**config.mk**
```make
export PLATFORM = asap7
export DESIGN_NAME = ram_arbiter
export DESIGN_NICKNAME = d
export VERILOG_FILES = /design/src/rtl/ram_arbiter.sv
export SDC_FILE = /design/constraint.sdc
export NUM_CORES = 1
export LEC_CHECK = 0
export BUFFER_PORTS_ARGS = -buffer_cell BUFx2_ASAP7_75t_R
export CORE_UTILIZATION = 30
export CORNER = TC
export DETAILED_ROUTE_END_ITERATION = 7
export REMOVE_ABC_BUFFERS = 1
export SYNTH_ARGS = -nofsm -noshare
export SYNTH_HDL_FRONTEND = slang
export SYNTH_SLANG_ARGS = --single-unit
```
**constraint.sdc**
```tcl
# times in ps, capacitances in fF
create_clock -name CLK -period 180 [get_ports CLK]
set_input_delay 18 -clock CLK [delete_from_list [all_inputs] [get_ports CLK]]
set_output_delay 18 -clock CLK [all_outputs]
set_load 3 [all_outputs]
```
**src/rtl/ram_arbiter.sv**
```systemverilog
// Two-requester arbiter in front of an array of 1-bit RAM cells: IDLE/ACCESS/RESP
// handshake with round-robin tie-break. Optional ERR output under RAM_ARB_ADDR_CHECK_EN.
module ram_arbiter #(
  parameter int DEPTH  = 8,
  parameter int ADDR_W = 3
) (
  input  logic              CLK,
  input  logic              RST,
  input  logic              REQ0,
  input  logic              REQ1,
  input  logic              WE0,
  input  logic              WE1,
  input  logic [ADDR_W-1:0] ADDR0,
  input  logic [ADDR_W-1:0] ADDR1,
  input  logic              DIN0,
  input  logic              DIN1,
  output logic              GNT0,
  output logic              GNT1,
  output logic              DOUT,
  output logic              VALID0,
  output logic              VALID1,
  output logic [DEPTH-1:0]  RAM_SEL,
  output logic              RAM_READ,
  output logic              RAM_IN,
  input  logic [DEPTH-1:0]  RAM_OUT
`ifdef RAM_ARB_ADDR_CHECK_EN
  ,
  output logic              ERR
`endif
);

  typedef enum logic [1:0] {IDLE, ACCESS, RESP} state_t;

  state_t              r_state, w_next;
  logic                r_owner;   // 1 = requester 1 holds the current transaction
  logic                r_last;    // requester served most recently
  logic                r_we;
  logic [ADDR_W-1:0]   r_addr;
  logic                r_din;
  logic                r_dout;
  logic [DEPTH-1:0]    w_dec;
  logic                w_cell;
  logic                w_pick1;
  logic                w_start;

  // Out-of-range addresses decode to all zeros, so no cell is touched and reads return 0.
  always_comb begin
    w_dec = '0;
    for (int i = 0; i < DEPTH; i++)
      w_dec[i] = (r_addr == ADDR_W'(i));
  end

  assign w_cell  = |(w_dec & RAM_OUT);
  assign w_pick1 = REQ1 & (~REQ0 | ~r_last);
  assign w_start = (r_state == IDLE) & (REQ0 | REQ1);

  always_ff @(posedge CLK or posedge RST) begin
    if (RST) r_state <= IDLE;
    else     r_state <= w_next;
  end

  always_comb begin
    w_next   = r_state;
    GNT0     = 1'b0;
    GNT1     = 1'b0;
    VALID0   = 1'b0;
    VALID1   = 1'b0;
    RAM_SEL  = '0;
    RAM_READ = 1'b0;
    RAM_IN   = 1'b0;
    case (r_state)
      IDLE: if (w_start) w_next = ACCESS;
      ACCESS: begin
        w_next   = RESP;
        GNT0     = ~r_owner;
        GNT1     = r_owner;
        RAM_SEL  = w_dec;
        RAM_READ = ~r_we;
        RAM_IN   = r_din;
      end
      RESP: begin
        w_next = IDLE;
        GNT0   = ~r_owner;
        GNT1   = r_owner;
        VALID0 = ~r_owner;
        VALID1 = r_owner;
      end
      default: w_next = IDLE;
    endcase
  end

  // Winner's request is frozen here for the whole transaction.
  always_ff @(posedge CLK or posedge RST) begin
    if (RST) begin
      r_owner <= 1'b0;
      r_last  <= 1'b1;
      r_we    <= 1'b0;
      r_addr  <= '0;
      r_din   <= 1'b0;
    end else if (w_start) begin
      r_owner <= w_pick1;
      r_last  <= w_pick1;
      r_we    <= w_pick1 ? WE1   : WE0;
      r_addr  <= w_pick1 ? ADDR1 : ADDR0;
      r_din   <= w_pick1 ? DIN1  : DIN0;
    end
  end

  always_ff @(posedge CLK or posedge RST) begin
    if (RST)                                r_dout <= 1'b0;
    else if (r_state == ACCESS && !r_we)    r_dout <= w_cell;
  end

  assign DOUT = r_dout;

`ifdef RAM_ARB_ADDR_CHECK_EN
  assign ERR = (r_state == RESP) & ~(|w_dec);
`endif

endmodule
```
Word-level counts from Yosys, hierarchy flattened. Index checks and enable logic that the tools add are counted. Widths: inputs -> output; s select.

Flip-flop bits (word level): 10. Input port bits: 22. Output and inout bits: 15. Logic and storage cells: 44.

Eq/ne operators: 10. Multiplexer cells: 12. Bitwise gates (word level): 9. Reduce and logical (&&, ||, !) cells: 6.

Operator list (count): $eq 3x3->1 const B (4); $and 8x8->8 (1); $mux 1 (8); $mux 8 (1); $reduce_or 8->1 (1); $eq 3x2->1 const B (2); $not 1->1 (4); $pmux 2 s2 (1); $eq 3x1->1 const B (1); $logic_not 3->1 (1); $mux 3 (1); $and 1x1->1 (2); $eq 2x1->1 const B (1); $eq 2x2->1 const B (1); $logic_not 2->1 (1); $mux 2 (1); $ne 2x2->1 const B (1); $or 1x1->1 (2); $reduce_or 2->1 (1); $logic_and 1x1->1 (1); $logic_not 1->1 (1).

Logic depth before layout (Yosys ltp). Gate-level depths: netlist (run 1).

Depth in word-level cells: 4. Mapped depth: 7.

Worst setup path after synthesis (run 1). Ideal clock, no wire load.

Path kind: register -> register. Start: register r_state[0]. End: register r_dout, in the netlist DOUT. Setup time: 19.0 ps. Arrival: 186.7 ps. Required time: 161.0 ps. Path slack: -25.7 ps. Stages on the path, launching flop included: 8. Period minus slack after synthesis: 205.7 ps. Path through: DFFASRHQNx1 > INVx3 > NAND2x2 > INVx6 > NAND2x2 > INVx4 > OR2x2 > OA31x2.

Cells in the longest elaborated chain, start to end: 2.

Ends and longest elaborated chain: start: declaration (RTL line 34) `state_t r_state, w_next;`; start signal: assignment (RTL line 59) `else r_state <= w_next;`; $eq 2x1->1 (RTL line 111) `else if (r_state == ACCESS && !r_we) r_dout <= w_cell;`; $logic_and 1x1->1 (RTL line 111); end signal: assignment (RTL line 111); end: declaration (RTL line 40) `logic r_dout;`.

No other way between the ends. A chain may end at the register's enable or synchronous reset.

Worst setup path in the final report (run 1).
Start: register r_state[0]. End: output RAM_SEL[7].

Cells in the longest elaborated chain, start to end: 2.

Ends and longest elaborated chain: $eq 2x1->1 (RTL line 71) `case (r_state)`; $mux 8 (RTL line 71); end: declaration (RTL line 22) `output logic [DEPTH-1:0] RAM_SEL,`.

No other way between the ends.

==> qor.yml, run 1 <==
grt_max_degree: 11
grt_pass1_vias: 959
route.detailed.drc: 0
yosysSeqAreaShare_pct: 35.4
cp.arrival_ps: 218
antennaDiodeCount: 0
synth_compound_area_share_pct: 28.6
clk_pin_slew_worst_paths_ps: 18
holdWs_ps: 13.0
wl_m2_um: 92
setup_ws_ps: -55.7
ant_nets: 0
p_comb_share_pct: 68.6
viasPerCell: 5.09
min_path_type: "in -> async"
critPathKind: "reg -> out"
ys_types: 25
leakagePower_uw: 0.0142
wl_m3_um: 107
numCtsBuffers: 3
final_cell_mix: "BUFx2, BUFx3, DFFASRHQNx1, TIEHIx1"
synthAdderAreaFrac_pct: 0
p_sw_uw: 252
wl_um: 237
reg2reg_depth: 6
p_total_uw: 606
drive_gt1_share_pct: 56.6
die_area_um2: 63.6
rsz0062_at_grt: "true"
worst_pin_slew_ps: 90.1
cts_root_buffer: "BUFx2"
finalCritPeriodShare_pct: 131
cp-start-kind: "flop"
insertion_delay_ps: 39
avgSynthCellArea_um2: 0.127
fp.dieW_um: 7.97
p_int_uw: 354
rows: 21
track_usage_pct: 5.02
cts_tree: "built"
seq_power_share_pct: 25.1
synth_xor_area_share_pct: 0
synth_comb_area_leader: "compound AO/OA/AOI/OAI gates"
core_um2: 33.7
hpwl_um: 195
area_growth_pct: 59.3
vdd_drop_max_v: 0.00768
clk_path_buf_depth: 2
vias: 952
initial_core_util_pct: 31.8
grt_pass1_wl_um: 393
ys_seq_elements: 10
cp-end-kind: "primary output"
synth_cells: 84
max_cap_violations: 0
required_ps: 162
switching_share_pct: 41.6
gp_congestion: 0.477
critPathMaxStageDelay_ps: 72
htree_levels: 1
setup_viol: 22
skew_ps: 1.75
ys_warn_count: 1
worstPathCellList: "INVx3 -> NAND2x2 -> OR4x2 -> INVx2 -> BUFx6f"
nets: 169
synth_area_um2: 10.7
slew_headroom_pct: 71.8
ioPinCount: 37
avgRoutedWirePerCell_um: 1.27
clock_sinks: 10
status: "finished with violations"
slew_viol_final: 0
violations: "negative setup slack"
route.m4.wl_um: 18
design_area_um2: 17.0
layout_commonest_cell: "BUFx2"
finalHoldViolCount: 0
clkPwrFrac_pct: 6.2
fmax_mhz: 4240
io_buffer_count: 36
power_density_nw_per_um2: 35600
timing.final.crit_period_ps: 236
drt_iter0_markers: 13
slowest_stage: "DFFASRHQNx1"
die_h_um: 7.97
cp_max_fo: 3
postPlaceCellArea_um2: 15.8
globalRouteOverflowTotal: 0
drt-pass1-iter-count: 2
synthSimpleGateAreaFrac_pct: 27.1
[cell type report]
class,instances,area [µm²]
inverters,12,0.685
clock buffers,3,0.219
tie cells,10,0.437
fillers,201,16.6
well taps,42,1.22
flip-flops and latches,10,3.79
repair buffers,51,4.61
multi-input cells,59,6.08
[metal layers]
layer  track usage, %  up-vias  share of wire [%]
M2               10.2      486                 39
M1                  -      399                  -
M5               3.23        0                7.6
M6                  0        0                  0
M7                  0        -                  0
M3               9.55       45                 45
M4               1.98       22                7.6
[cell usage after synthesis]
cell type	count	area, µm²
AND2x2	5	0.437
AND3x1	8	0.700
AND4x1	1	0.102
AND4x2	1	0.117
AO211x2	1	0.233
AO21x1	8	0.700
AO22x1	1	0.131
AOI21x1	1	0.117
BUFx2	2	0.146
BUFx3	1	0.0875
DFFASRHQNx1	10	3.79
INVx1	9	0.394
INVx3	1	0.0729
INVx4	1	0.0875
INVx6	1	0.117
NAND2x1	6	0.525
NAND2x2	2	0.292
NOR2x1	5	0.437
OA211x2	5	0.583
OA21x2	6	0.612
OA31x2	1	0.219
OAI21x1	4	0.467
OR2x2	2	0.175
OR4x2	1	0.117
TIEHIx1	1	0.0437
[power by group through the flow]
stage                     Clock (µW)  Sequential, µW  Combinational (µW)
after floorplan                    0             169                 232
after global placement             0             154                 363
after detailed placement           0             154                 366
after CTS                       38.7             152                 404
after global routing            39.9             155                 434
final                           37.8             152                 416
[stage by stage]
step	setup WS (ps)	cells	util (%)	TNS, ps
2_1_floorplan	-35.1	90	-	-173
3_3_place_gp	-22.9	178	46.8	-174
4_1_cts	-57.2	186	49.7	-717
3_5_place_dp	-26.0	178	46.8	-218
6_report	-55.7	187	50.6	-743
5_1_grt	-62.4	187	50.6	-875
[state kept, by name (all words and copies together), names as in the netlist]
register  flops
r_we          1
r_din         1
r_owner       1
r_last        1
r_addr        3
r_state       2
DOUT          1
[repair_timing]
item                                    4_1_cts  5_1_grt
hold buffers                                  1        0
pin swaps                                     3        4
setup buffers                                 3        1
endpoints found under the setup margin       23       23
endpoints found under the hold margin         9        0
cloned                                        1        0
gates resized for setup                      15        5
[critical path: cells and delay by family, from the launching register on]
kind          cells  cell delay [ps]
flops             1               72
buf+inv           3               41
simple gates      2               65
[worst paths after layout]
kind / endpoint / slack (ps) / start
min in group CLK: r_addr[0] / 19 / ADDR0[0]
worst max register to register: DOUT / -30 / r_addr[2]
worst min register to register: r_owner / 71 / r_owner
worst min-delay path: DOUT / 13 / RST
max in group asynchronous: r_last / 119 / RST
worst max-delay path: RAM_SEL[7] / -56 / r_state[0]
[logic make-up (layout without fill, tap and decap cells)]
group / Yosys count / after routing
compound gates: 27 / 28
flops: 10 / 10
simple gates: 31 / 31
other cells: 1 / 10
buf+inv: 15 / 66
(Power assumes the default switching activity.)
==> run 2: changes to the inputs <==
- PLACE_DENSITY: unset -> 0.58
==> qor.yml, run 2 (synthesized netlist as in run 1, its figures left out) <==
grt_pass1_vias: 1003
globalRouteOverflowTotal: 0
vias: 956
critPathKind: "reg -> out"
rrSetupSlack_ps: -34
crit_buf_inv: 3
area_growth_pct: 59.9
cp_num_cells: 5
grt_pass1_wl_um: 410
die_area_um2: 63.6
cp_max_fo: 3
die_h_um: 7.97
skew_ps: 2.23
initial_core_util_pct: 31.8
slew_headroom_pct: 71.5
final_cell_mix: "BUFx2, BUFx3, DFFASRHQNx1, TIEHIx1"
largest_register_ffs: 3
dp.cells: 178
violations: "negative setup slack"
core_um2: 33.7
slowest_stage: "DFFASRHQNx1"
clock_sinks: 10
max_cap_violations: 0
reg2reg_depth: 7
track_usage_pct: 5.23
slew_viol_final: 0
route.m4.wl_um: 22
hpwl_um: 199
critPathMaxStageDelay_ps: 72
wl_m3_um: 113
timing.final.crit_period_ps: 230
cp-start-kind: "flop"
clk_path_buf_depth: 2
htree_levels: 1
antennaDiodeCount: 0
r2r_start: "r_state[0]"
setup_ws_ps: -49.7
nets: 171
min_path_type: "in -> async"
required_ps: 162
wl_m2_um: 87
layout_commonest_cell: "BUFx2"
instances_no_fill: 189
cp.arrival_ps: 212
rsz0062_at_grt: "true"
leakagePower_uw: 0.0143
viasPerCell: 5.06
power_density_nw_per_um2: 35500
multiInputGateArea_um2: 6.14
cp-end-kind: "primary output"
ant_nets: 0
utilization_pct: 50.8
r2r-end: "DOUT"
drt_iter0_markers: 7
status: "finished with violations"
grt_max_degree: 12
worst_pin_slew_ps: 91.2
drt-pass1-iter-count: 2
vdd_drop_max_v: 0.00725
worstPathCellList: "INVx3 -> NAND2x2 -> OR4x2 -> INVx1 -> BUFx3"
route.detailed.drc: 0
wl_um: 242
drive_gt1_share_pct: 59.2
numCtsBuffers: 3
cts_root_buffer: "BUFx2"
fmax_mhz: 4350
preCtsSetupSlack_ps: -22.6
cts_tree: "built"
setup_tns_ps: -709
io_buffer_count: 36
regArea_um2: 3.79
finalCritPeriodShare_pct: 128
cp_top_family: "flip-flops"
gp_congestion: 0.473
top_register: "r_addr"
ioPinCount: 37
setup_viol: 22
finalHoldViolCount: 0
insertion_delay_ps: 38
fillerInstances: 193
reg_top3: "r_addr x3, r_state x2"
avgRoutedWirePerCell_um: 1.28
fp.dieW_um: 7.97
holdWs_ps: 13.9
clk_pin_slew_worst_paths_ps: 18
rows: 21
run 2: cell count changes in the layout (fill, tap and decap cells not counted), sizes merged:
cell  before  now
BUF       54   56
run 2: repair_timing:
item,in CTS,in global routing
gates resized for setup,21,1
setup buffers,3,3
cloned,1,0
endpoints found under the setup margin,23,23
hold buffers,1,0
hold endpoints to repair,9,0
pin swaps,6,2
run 2: routing by layer:
metal / vias up / share of wire [%] / GRT usage [%]
M3: 51 / 47 / 10.1
M6: 0 / 0 / 0
M5: 0 / 7.4 / 3.30
M2: 480 / 36 / 10.1
M1: 403 / - / -
M7: - / 0 / 0
M4: 22 / 9.1 / 2.46
run 2: worst max-delay path by stage:
stage	start	endpoint	slack [ps]
6_report	r_state[0]	RAM_SEL[7]	-50
5_1_grt	r_state[0]	RAM_SEL[7]	-57
4_1_cts	r_state[0]	RAM_SEL[7]	-51
3_5_place_dp	r_state[0]	r_owner	-23
3_3_place_gp	r_state[0]	r_owner	-24
2_1_floorplan	r_addr[2]	DOUT	-35
run 2: report_power, final:
part / switching (µW) / internal [µW]
logic: 204 / 219
registers: 32.2 / 116
clock network: 20.1 / 17.1
run 2: worst reg2reg max path, stage delays in order, from the launching register on:
cell and delay, ps:
DFFASRHQNx1 70, INVx3 12, NAND2x2 20, INVx6 15, NAND2x2 17, BUFx3 21, BUFx3 16, OA31x2 27
run 2: final cells by class:
class	count	share of cell area [%]
Inverter	12	4.26
Timing Repair Buffer	53	26.7
Tap cell	42	7.16
Sequential cell	10	22.1
Tie cell	10	2.56
Clock buffer	3	1.28
Multi-Input combinational cell	59	35.9
run 2: metrics by stage:
stage | cell area [µm²] | power, µW
after floorplan | 10.9 | 401
after global placement | 15.7 | 514
after detailed placement | 15.7 | 517
after CTS | 16.8 | 598
after global routing | 17.1 | 633
final | 17.1 | 608
==> run 3: changes to the inputs <==
- CORE_UTILIZATION: 30 -> 43
- PLACE_DENSITY: 0.58 -> 0.77
==> qor.yml, run 3 (synthesized netlist as in run 1, its figures left out) <==
ioPinCount: 37
wl_m2_um: 75
cp_top_family: "flip-flops"
reg_top3: "r_addr x3, r_state x2"
largest_register_ffs: 3
grt_pass1_wl_um: 413
vdd_drop_max_v: 0.0152
antennaDiodeCount: 0
layout_commonest_cell: "BUFx2"
finalHoldViolCount: 0
die_area_um2: 48.8
fp.dieW_um: 6.99
ant_nets: 0
postPlaceCellArea_um2: 15.5
cp_max_fo: 3
critPathKind: "reg -> out"
power_density_nw_per_um2: 36700
core_um2: 23.9
fmax_mhz: 4280
vias: 1011
grt_pass1_vias: 1043
initial_core_util_pct: 44.8
cts_root_buffer: "BUFx2"
regArea_um2: 3.79
drive_gt1_share_pct: 58.6
status: "finished with violations"
track_usage_pct: 6.35
max_cap_violations: 0
area_growth_pct: 57.8
wl_m3_um: 121
p_total_uw: 619
violations: "negative setup slack"
wl_um: 242
top_register: "r_addr"
multiInputGateArea_um2: 6.25
slew_viol_final: 0
reg2reg_depth: 5
clk_path_buf_depth: 2
cp.arrival_ps: 216
required_ps: 162
slowest_stage: "DFFASRHQNx1"
crit_buf_inv: 3
min_path_type: "in -> async"
insertion_delay_ps: 40
route.m4.wl_um: 25
io_buffer_count: 36
viasPerCell: 5.59
worst_pin_slew_ps: 87.8
numCtsBuffers: 3
leakagePower_uw: 0.0141
nets: 168
setup_ws_ps: -53.5
slew_headroom_pct: 72.6
globalRouteOverflowTotal: 0
fillerInstances: 125
timing.final.crit_period_ps: 234
htree_levels: 1
avgRoutedWirePerCell_um: 1.34
grt_max_degree: 11
rows: 18
worstPathCellList: "INVx3 -> NAND2x2 -> OR4x2 -> INVx2 -> BUFx6f"
route.detailed.drc: 0
setup_viol: 22
finalCritPeriodShare_pct: 130
rsz0062_at_grt: "true"
clock_sinks: 10
critPathMaxStageDelay_ps: 74
die_h_um: 6.99
cp-end-kind: "primary output"
drt-pass1-iter-count: 3
design_area_um2: 16.9
cp-start-kind: "flop"
hpwl_um: 205
cp_num_cells: 5
final_cell_mix: "BUFx2, BUFx3, DFFASRHQNx1, TIEHIx1"
cts_tree: "built"
drt_iter0_markers: 16
gp_congestion: 0.490
clk_pin_slew_worst_paths_ps: 20
skew_ps: 2.43
-- run 3: metal layers --
layer,share of wire [%],GRT usage [%]
M7,0,0
M6,0,0
M5,8.3,4.31
M4,10,2.61
M3,50,13.0
M2,31,11.3
-- run 3: worst min-delay path: stages --
cell and delay, ps:
BUFx2 15, BUFx2 17, INVx1 36
-- run 3: worst paths after layout --
| kind | slack [ps] | to | from |
|---|---|---|---|
| setup / recovery | -54 | RAM_SEL[7] | r_state[0] |
| hold / removal | 11 | r_addr[1] | RST |
| setup reg to reg | -26 | r_addr[1] | r_state[1] |
| hold reg to reg | 71 | r_owner | r_owner |
| max in group asynchronous | 121 | r_last | RST |
| min in group CLK | 15 | r_state[0] | REQ1 |
-- run 3: stage by stage --
| step | setup TNS [ps] | instances | worst slack (ps) | utilization, % | hold WS [ps] |
|---|---|---|---|---|---|
| 6_report | -814 | 181 | -53.5 | 70.7 | 10.6 |
| 5_1_grt | -937 | 181 | -60.2 | 70.7 | 12.1 |
| 4_1_cts | -877 | 179 | -57.1 | 69.5 | 10.7 |
| 3_5_place_dp | -208 | 172 | -23.9 | 64.8 | 41.0 |
| 3_3_place_gp | -164 | 172 | -20.2 | 64.8 | 40.9 |
| 2_1_floorplan | -173 | 90 | -35.1 | - | 18.2 |
-- run 3: what timing repair did --
action / in CTS / in global routing
pin swaps: 2 / 4
endpoints found under the setup margin: 23 / 23
endpoints found under the hold margin: 9 / 0
hold buffers: 1 / 0
setup buffers: 1 / 3
cloned: 1 / 0
resized for setup: 19 / 2
-- run 3: cell type report --
class                   count  share of cell area [%]
inverters                  12                    4.15
tie cells                  10                    2.59
repair buffers             50                    25.2
multi-input cells          59                    37.0
clock buffers               4                    2.33
well taps                  36                    6.22
flip-flops and latches     10                    22.5
-- run 3: power by group --
| group | internal (µW) | switching [µW] | leakage, µW | total (µW) |
|---|---|---|---|---|
| Combinational | 209 | 200 | 0.0119 | 408 |
| Clock | 35.5 | 23.0 | 0.000443 | 58.5 |
| Sequential | 116 | 37.0 | 0.00178 | 153 |
| Total | 360 | 260 | 0.0141 | 619 |
